<file path="src/rtl/regfile_sb_pkg.sv">
// Shared types for the regfile_sb register file and its load scoreboard.
// Latency: n/a (types and constants only).
// Backpressure: n/a; decode stalls on rd_busy_o, no handshake.
package regfile_sb_pkg;

    // Default configuration: 32 registers, 5-bit addresses.
    localparam int REGFILE_DEPTH = 32;

    typedef logic [4:0] regaddr_t;  // register address
    typedef logic [5:0] size_t;     // 0..REGFILE_DEPTH

    // Reason err_o was raised in a given cycle.
    typedef enum logic [1:0] {
        RF_ERR_NONE       = 2'd0,
        RF_ERR_ISSUE_BUSY = 2'd1,   // load issued to a register with a load outstanding
        RF_ERR_RET_IDLE   = 2'd2    // load returned to a register with no load outstanding
    } rf_err_e;

endpackage

</file>
<file path="src/rtl/regfile_sb_if.sv">
// Operand read, ALU writeback and load issue/return bundle for regfile_sb.
// Latency: n/a (wires only).
// Backpressure: none; the master stalls itself on rd_busy_o.
interface regfile_sb_if #(
    parameter int DATA_WIDTH = 32,
    parameter int ADDR_WIDTH = 5,
    parameter int READ_PORTS = 2
);
    logic [READ_PORTS*ADDR_WIDTH-1:0] rd_addr_i;
    logic [READ_PORTS*DATA_WIDTH-1:0] rd_data_o;
    logic [READ_PORTS-1:0]            rd_busy_o;
    logic                             wr_en_i;
    logic [ADDR_WIDTH-1:0]            wr_addr_i;
    logic [DATA_WIDTH-1:0]            wr_data_i;
    logic                             ld_issue_i;
    logic [ADDR_WIDTH-1:0]            ld_issue_addr_i;
    logic                             ld_wr_en_i;
    logic [ADDR_WIDTH-1:0]            ld_wr_addr_i;
    logic [DATA_WIDTH-1:0]            ld_wr_data_i;

    modport master (
        output rd_addr_i, wr_en_i, wr_addr_i, wr_data_i,
               ld_issue_i, ld_issue_addr_i, ld_wr_en_i, ld_wr_addr_i, ld_wr_data_i,
        input  rd_data_o, rd_busy_o
    );

    modport slave (
        input  rd_addr_i, wr_en_i, wr_addr_i, wr_data_i,
               ld_issue_i, ld_issue_addr_i, ld_wr_en_i, ld_wr_addr_i, ld_wr_data_i,
        output rd_data_o, rd_busy_o
    );
endinterface

</file>
<file path="src/rtl/regfile_scoreboard.sv">
// Per-register load-outstanding bits, pending-load counter and sticky protocol error.
// Latency: updates land at the clock edge; outputs are the registered state.
// Backpressure: none; issue/return are accepted every cycle, misuse raises err_o.
import regfile_sb_pkg::*;

module regfile_scoreboard #(
    parameter int ADDR_WIDTH = 5,
    parameter int DEPTH      = 1 << ADDR_WIDTH
) (
    input  logic                  clk,
    input  logic                  reset_i,
    input  logic                  issue_i,
    input  logic [ADDR_WIDTH-1:0] issue_addr_i,
    input  logic                  ret_i,
    input  logic [ADDR_WIDTH-1:0] ret_addr_i,
    output logic [DEPTH-1:0]      busy_o,
    output logic [ADDR_WIDTH:0]   pending_o,
    output logic                  err_o
);
    logic [DEPTH-1:0]    busy_q, busy_d;
    logic [ADDR_WIDTH:0] pending_q, pending_d;
    logic                err_q, err_d;
    logic                issue_v, ret_v, same_addr, inc, dec;
    rf_err_e             cause;

    // Next busy/count/error state; register 0 is never tracked.
    always_comb begin
        issue_v   = issue_i && (issue_addr_i != '0);
        ret_v     = ret_i && (ret_addr_i != '0);
        same_addr = issue_v && ret_v && (issue_addr_i == ret_addr_i);
        // Counter follows 0->1 and 1->0 transitions of busy bits. A return
        // paired with a new issue on the same register leaves the bit set.
        inc       = issue_v && !busy_q[issue_addr_i];
        dec       = ret_v && busy_q[ret_addr_i] && !same_addr;

        busy_d = busy_q;
        if (ret_v)   busy_d[ret_addr_i]   = 1'b0;
        if (issue_v) busy_d[issue_addr_i] = 1'b1;

        pending_d = pending_q + (ADDR_WIDTH+1)'(inc) - (ADDR_WIDTH+1)'(dec);

        cause = RF_ERR_NONE;
        if (ret_v && !busy_q[ret_addr_i])
            cause = RF_ERR_RET_IDLE;
        else if (issue_v && busy_q[issue_addr_i] && !same_addr)
            cause = RF_ERR_ISSUE_BUSY;
        err_d = err_q || (cause != RF_ERR_NONE);
    end

    // Scoreboard state registers, cleared asynchronously.
    always_ff @(posedge clk or posedge reset_i) begin
        if (reset_i) begin
            busy_q    <= '0;
            pending_q <= '0;
            err_q     <= 1'b0;
        end else begin
            busy_q    <= busy_d;
            pending_q <= pending_d;
            err_q     <= err_d;
        end
    end

    // The counter must always equal the number of set busy bits.
    always_ff @(posedge clk) begin
        if (!reset_i) assert (int'(pending_q) == $countones(busy_q));
    end

    assign busy_o    = busy_q;
    assign pending_o = pending_q;
    assign err_o     = err_q;
endmodule

</file>
<file path="src/rtl/regfile_sb.sv">
// Multi-read-port register file with ALU (A) and load (B) writeback plus load scoreboard.
// Latency: reads combinational; writes visible next cycle (same cycle with REGFILE_BYPASS_EN).
// Backpressure: none; rd_busy_o tells decode to stall on an outstanding load.
import regfile_sb_pkg::*;

module regfile_sb #(
    parameter int DATA_WIDTH = 32,
    parameter int ADDR_WIDTH = 5,
    parameter int READ_PORTS = 2
) (
    input  logic                clk,
    input  logic                reset_i,
    regfile_sb_if.slave         rf_bus,
    output logic [ADDR_WIDTH:0] pending_o,
    output logic                err_o
);
    localparam int DEPTH = 1 << ADDR_WIDTH;

    logic [DATA_WIDTH-1:0] mem_q [DEPTH];
    logic [DEPTH-1:0]      busy;

    regfile_scoreboard #(.ADDR_WIDTH(ADDR_WIDTH), .DEPTH(DEPTH)) u_sb (
        .clk          (clk),
        .reset_i      (reset_i),
        .issue_i      (rf_bus.ld_issue_i),
        .issue_addr_i (rf_bus.ld_issue_addr_i),
        .ret_i        (rf_bus.ld_wr_en_i),
        .ret_addr_i   (rf_bus.ld_wr_addr_i),
        .busy_o       (busy),
        .pending_o    (pending_o),
        .err_o        (err_o)
    );

    // Register array; port B is written last so it wins a same-address collision.
    always_ff @(posedge clk or posedge reset_i) begin
        if (reset_i) begin
            for (int i = 0; i < DEPTH; i++) mem_q[i] <= '0;
        end else begin
            if (rf_bus.wr_en_i && (rf_bus.wr_addr_i != '0))
                mem_q[rf_bus.wr_addr_i] <= rf_bus.wr_data_i;
            if (rf_bus.ld_wr_en_i && (rf_bus.ld_wr_addr_i != '0))
                mem_q[rf_bus.ld_wr_addr_i] <= rf_bus.ld_wr_data_i;
        end
    end

    for (genvar k = 0; k < READ_PORTS; k++) begin : g_rd
        logic [ADDR_WIDTH-1:0] addr;
        logic [DATA_WIDTH-1:0] data;
        logic                  bsy;

        assign addr = rf_bus.rd_addr_i[k*ADDR_WIDTH +: ADDR_WIDTH];

`ifdef REGFILE_BYPASS_EN
        // Read mux with same-cycle forwarding of in-flight writes (B over A).
        always_comb begin
            data = mem_q[addr];
            bsy  = busy[addr];
            if (!reset_i && (addr != '0)) begin
                if (rf_bus.ld_wr_en_i && (rf_bus.ld_wr_addr_i == addr)) begin
                    data = rf_bus.ld_wr_data_i;
                    if (!(rf_bus.ld_issue_i && (rf_bus.ld_issue_addr_i == addr)))
                        bsy = 1'b0;
                end else if (rf_bus.wr_en_i && (rf_bus.wr_addr_i == addr)) begin
                    data = rf_bus.wr_data_i;
                end
            end
        end
`else
        // Read mux straight from registered state; r0 is never written so reads 0.
        always_comb begin
            data = mem_q[addr];
            bsy  = busy[addr];
        end
`endif

        assign rf_bus.rd_data_o[k*DATA_WIDTH +: DATA_WIDTH] = data;
        assign rf_bus.rd_busy_o[k] = bsy;
    end
endmodule

</file>
<file path="src/flat_wrapper.sv">
// flat-port wrapper written by rule: the top's interface ports become plain ports
module regfile_sb_flat 
#(
    parameter int DATA_WIDTH = 32,
    parameter int ADDR_WIDTH = 5,
    parameter int READ_PORTS = 2
)
  (clk, reset_i, pending_o, err_o, rf_bus_rd_addr_i, rf_bus_wr_en_i, rf_bus_wr_addr_i, rf_bus_wr_data_i, rf_bus_ld_issue_i, rf_bus_ld_issue_addr_i, rf_bus_ld_wr_en_i, rf_bus_ld_wr_addr_i, rf_bus_ld_wr_data_i, rf_bus_rd_data_o, rf_bus_rd_busy_o);
  regfile_sb_if #(.DATA_WIDTH(DATA_WIDTH), .ADDR_WIDTH(ADDR_WIDTH), .READ_PORTS(READ_PORTS)) rf_bus_i ();
  input  logic clk;
  input  logic reset_i;
  output logic [ADDR_WIDTH:0] pending_o;
  output logic err_o;
  input wire logic [$bits(rf_bus_i.rd_addr_i)-1:0] rf_bus_rd_addr_i;
  input wire logic [$bits(rf_bus_i.wr_en_i)-1:0] rf_bus_wr_en_i;
  input wire logic [$bits(rf_bus_i.wr_addr_i)-1:0] rf_bus_wr_addr_i;
  input wire logic [$bits(rf_bus_i.wr_data_i)-1:0] rf_bus_wr_data_i;
  input wire logic [$bits(rf_bus_i.ld_issue_i)-1:0] rf_bus_ld_issue_i;
  input wire logic [$bits(rf_bus_i.ld_issue_addr_i)-1:0] rf_bus_ld_issue_addr_i;
  input wire logic [$bits(rf_bus_i.ld_wr_en_i)-1:0] rf_bus_ld_wr_en_i;
  input wire logic [$bits(rf_bus_i.ld_wr_addr_i)-1:0] rf_bus_ld_wr_addr_i;
  input wire logic [$bits(rf_bus_i.ld_wr_data_i)-1:0] rf_bus_ld_wr_data_i;
  output wire logic [$bits(rf_bus_i.rd_data_o)-1:0] rf_bus_rd_data_o;
  output wire logic [$bits(rf_bus_i.rd_busy_o)-1:0] rf_bus_rd_busy_o;
  assign rf_bus_i.rd_addr_i = rf_bus_rd_addr_i;
  assign rf_bus_i.wr_en_i = rf_bus_wr_en_i;
  assign rf_bus_i.wr_addr_i = rf_bus_wr_addr_i;
  assign rf_bus_i.wr_data_i = rf_bus_wr_data_i;
  assign rf_bus_i.ld_issue_i = rf_bus_ld_issue_i;
  assign rf_bus_i.ld_issue_addr_i = rf_bus_ld_issue_addr_i;
  assign rf_bus_i.ld_wr_en_i = rf_bus_ld_wr_en_i;
  assign rf_bus_i.ld_wr_addr_i = rf_bus_ld_wr_addr_i;
  assign rf_bus_i.ld_wr_data_i = rf_bus_ld_wr_data_i;
  assign rf_bus_rd_data_o = rf_bus_i.rd_data_o;
  assign rf_bus_rd_busy_o = rf_bus_i.rd_busy_o;
  regfile_sb #(.DATA_WIDTH(DATA_WIDTH), .ADDR_WIDTH(ADDR_WIDTH), .READ_PORTS(READ_PORTS)) u_core (.clk(clk), .reset_i(reset_i), .rf_bus(rf_bus_i), .pending_o(pending_o), .err_o(err_o));
endmodule
</file>
<file path="config.mk">
export PLATFORM = asap7
export DESIGN_NAME = regfile_sb_flat
export DESIGN_NICKNAME = d
export VERILOG_FILES = /design/src/rtl/regfile_sb_pkg.sv /design/src/rtl/regfile_sb_if.sv /design/src/rtl/regfile_scoreboard.sv /design/src/rtl/regfile_sb.sv /design/src/flat_wrapper.sv
export SDC_FILE = /design/constraint.sdc
export NUM_CORES = 2
export LEC_CHECK = 0
export BUFFER_PORTS_ARGS = -buffer_cell BUFx2_ASAP7_75t_R
export CAP_MARGIN = 20
export CORE_AREA = 1 1 53.6 64.3
export CORNER = BC
export CTS_CLUSTER_DIAMETER = 10
export DETAILED_ROUTE_END_ITERATION = 12
export DIE_AREA = 0 0 54.6 65.3
export SYNTH_ARGS = -nofsm -noshare
export SYNTH_HDL_FRONTEND = slang
export SYNTH_SLANG_ARGS = --single-unit
</file>
<file path="constraint.sdc">
# times in ps, capacitances in fF
create_clock -name clk -period 2210 [get_ports clk]
set_clock_uncertainty 5 [all_clocks]
set_input_delay 221 -clock clk [delete_from_list [all_inputs] [get_ports clk]]
set_output_delay 221 -clock clk [all_outputs]
set_load 2 [all_outputs]
</file>
==> metrics.md <==
| Metric | Value |
|---|---|
| DIE WIDTH | 54.6 um |
| # rows | 234 |
| Filler cells | 15979 |
| DIE AREA | 3570 um^2 |
| Min-delay src | u_core.u_sb.busy_o[12] |
| First-pass GRT wire length | 59400 um |
| Via density | 9.71 |
| Die H | 65.3 um |
| Most used routing layer | M3 |
| Peak supply drop | 1100 uV |
| Failing checks | max-slew violations |
| YS warnings | 1 |
| Mapped Area | 1160 um^2 |
| Worst Hold Class | reg2reg |
| PwrDens | 2450 nW/um^2 |
| WP data arrival | 780 ps |
| Post-CTS setup buffer count | 0 |
| Slew @ Worst Pin | 387 ps |
| Total Routing Usage GR | 0.140 |
| DR DRC count | 0 |
| Final Slew Violations | 141 |
| Ant diodes | 0 |
| Clock sinks | 1030 |
| Routed wire length per instance | 4.19 um |
| Multi-input gate area | 645 um^2 |
| M4 Wirelength | 6950 um |
| Final period util | 0.455 |
| GPL Wtd Cong | 0.609 |
| Outcome | complete, but fails checks |
| Pin count of the biggest net entering global routing | 124 |
| Area delta synth->final | 3.76% |
| TritonCTS clock tree | done |
| CTS Buf Count | 57 |
| Grt M4 use | 0.0464 |
| M2 Track Usage GR | 0.293 |
| M2 wire length | 12700 um |
| Total number of vias | 101471 |
| Main synth FF type | DFFASRHQNx1 |
| Vias in the first global route | 83944 |
| Critical R2R Launch | u_core.u_sb.busy_o[24] |
| Post-synthesis cell type count | 42 |
| Max Fanout on Critical Path | 93 |
| CTS max path bufs | 3 |
| Dpl hpwl | 24600 um |
| Type of destination of the critical path | primary output |
| Crit Path Category | in2out |
| DR iter-0 viols | 3854 |
| RR Endpoint | u_core.u_sb.pending_o[4] |
| Worst-Skew Late Latency | 84 ps |
| Final #Nets | 9797 |
| Worst r2r path cells | 13 |
| Grt total ovfl | 0 |
| Routed length on M3 | 21900 um |
| Fin crit period | 1006 ps |
| Post-CTS Resized | 0 |
| Synthesized instance count | 9428 |
| Flops & latches, synth | 1030 |
| Seq/Total Area, Yosys | 0.337 |
| Hold Path End | u_core.u_sb.busy_o[12] |
| M3 Usage GRT | 0.301 |
| Core ar. | 3320 um^2 |
| Port Buffers | 166 |
| Number of max-cap violations | 0 |
| Crit start category | primary input |
| Final core occ | 0.362 |
| Sum Neg Setup Slack | 0 ps |
| Slew HR | -0.209 |
| CTS clk-pin slew, worst paths | 14 ps |
| FF-to-FF setup slack | 1868 ps |
| Proportion of layout cells with a drive suffix above 1 | 0.329 |
| Avg Inst Size Synth | 0.123 um^2 |
| Initial Util | 0.349 |
| Setup violations, final | 0 |
| Max Fclk | 995 MHz |
| I/O pin total | 167 |
| Pleak | 0.614 uW |
| Unrepaired setup endpoints after global routing | no |
| CTS H-tree lvls | 2 |
| Drt pass-1 iters | 8 |
| Fin. Hold Viols | 0 |
| Number of hold buffers added after CTS | 0 |
| Clock Tree Root | BUFx16f |
| CP startpoint | rf_bus_rd_addr_i[6] |
| Final wirelength | 43700 um |
| Hold path depth | 1 |
| CP Data Required Time | 1984 ps |
| Asr flop ratio synth | 1.00 |
| FF+latch area | 390 um^2 |
| Routed Antenna Nets | 0 |
sequential cells by signal, indices dropped and copies added, names as in the netlist:
register and count:
u_core.mem_q 992, u_core.u_sb.busy_o 31, u_core.u_sb.pending_o 6, u_core.u_sb.err_o 1
synthesized netlist by cell type, types with 3 or more instances:
library cell / count / share of area
AND3x1: 104 / 0.0079
AND2x2: 507 / 0.038
OR4x1: 5 / 0.00044
NAND2x1: 1102 / 0.083
AOI21x1: 32 / 0.0032
BUFx2: 1062 / 0.067
OA211x2: 1052 / 0.11
OA21x2: 1100 / 0.097
INVx1: 923 / 0.035
OAI22x1: 24 / 0.0030
BUFx6f: 3 / 0.00038
AO222x2: 66 / 0.010
OAI21x1: 66 / 0.0067
NOR2x1: 555 / 0.042
AO32x1: 6 / 0.00060
BUFx4f: 4 / 0.00040
OR3x1: 285 / 0.022
XNOR2x2: 3 / 0.00042
AND4x1: 31 / 0.0027
INVx2: 3 / 0.00015
XNOR2x1: 3 / 0.00045
BUFx3: 51 / 0.0039
XOR2x2: 5 / 0.00069
DFFASRHQNx1: 1030 / 0.34
OR2x2: 4 / 0.00030
AO221x1: 486 / 0.061
AO21x1: 897 / 0.068
worst max-delay path, cell delays in order:
cell,delay (ps)
BUFx8,23
BUFx6f,30
BUFx3,77
BUFx3,55
BUFx3,63
OA211x2,48
OR3x1,21
OA211x2,26
OR3x1,22
OA21x2,15
BUFx2,17
layout by cell type, fill, tap and decap left out, types with 285 or more instances in the layout:
cell type    synthesis  layout
AO21x1             897     897
AO221x1            486     486
INVx1              923     916
NAND2x1           1102    1088
OR3x1              285     285
AND2x2             507     507
OA21x2            1100    1100
OA211x2           1052    1052
TIEHIx1              1    1030
DFFASRHQNx1       1030    1030
NOR2x1             555     555
area by class of cell:
type	count	area share
clock buffers	74	0.0226
well taps	704	0.0171
repair buffers	308	0.0230
multi-input cells	6349	0.537
inverters	926	0.0341
clock inverters	29	0.00355
flip-flops and latches	1030	0.325
tie cells	1030	0.0375
worst max-delay path by stage:
stage | endpoint | slack, ps | cells after the start
6_report | rf_bus_rd_data_o[54] | 1205 | 11
2_1_floorplan | u_core.mem_q[0] | 985 | 1
4_1_cts | rf_bus_rd_data_o[57] | 1275 | 12
5_1_grt | rf_bus_rd_data_o[54] | 1231 | 11
3_3_place_gp | rf_bus_rd_data_o[57] | 1279 | 12
3_5_place_dp | rf_bus_rd_data_o[57] | 1275 | 12
through the flow:
step | setup slack (ps) | power (uW) | area (um^2) | instances | hold WS (ps)
after floorplan | 985 | 2160 | 1200 | 10457 | 32.2
after global placement | 1279 | 2240 | 1170 | 10343 | 33.6
after detailed placement | 1275 | 2250 | 1170 | 10343 | 33.7
after CTS | 1275 | 2910 | 1200 | 10446 | 33.9
after global routing | 1231 | 3000 | 1200 | 10450 | 36.0
final | 1205 | 2940 | 1200 | 10450 | 34.3
where the power goes:
part / internal, uW / switching [uW] / leakage, uW
clock network: 380 / 290 / 0.0302
registers: 922 / 181 / 0.125
logic: 682 / 482 / 0.459
total: 1980 / 954 / 0.614
kinds of logic after synthesis:
logic type | after synthesis | share of synthesized area
flops | 1030 | 0.337
fa+ha+maj | 1 | 0.000176
simple gates | 2604 | 0.198
buf+inv | 2048 | 0.107
xor+xnor | 11 | 0.00156
other cells | 1 | 0.0000378
compound gates | 3733 | 0.356
metal layers:
layer / share of wire / vias up
M1: - / 32269
M2: 0.29 / 56917
M3: 0.50 / 10961
M4: 0.16 / 1283
M5: 0.049 / 39
M6: 0.00087 / 2
M7: 0.00021 / -
Power figures use the tool's default switching activity.
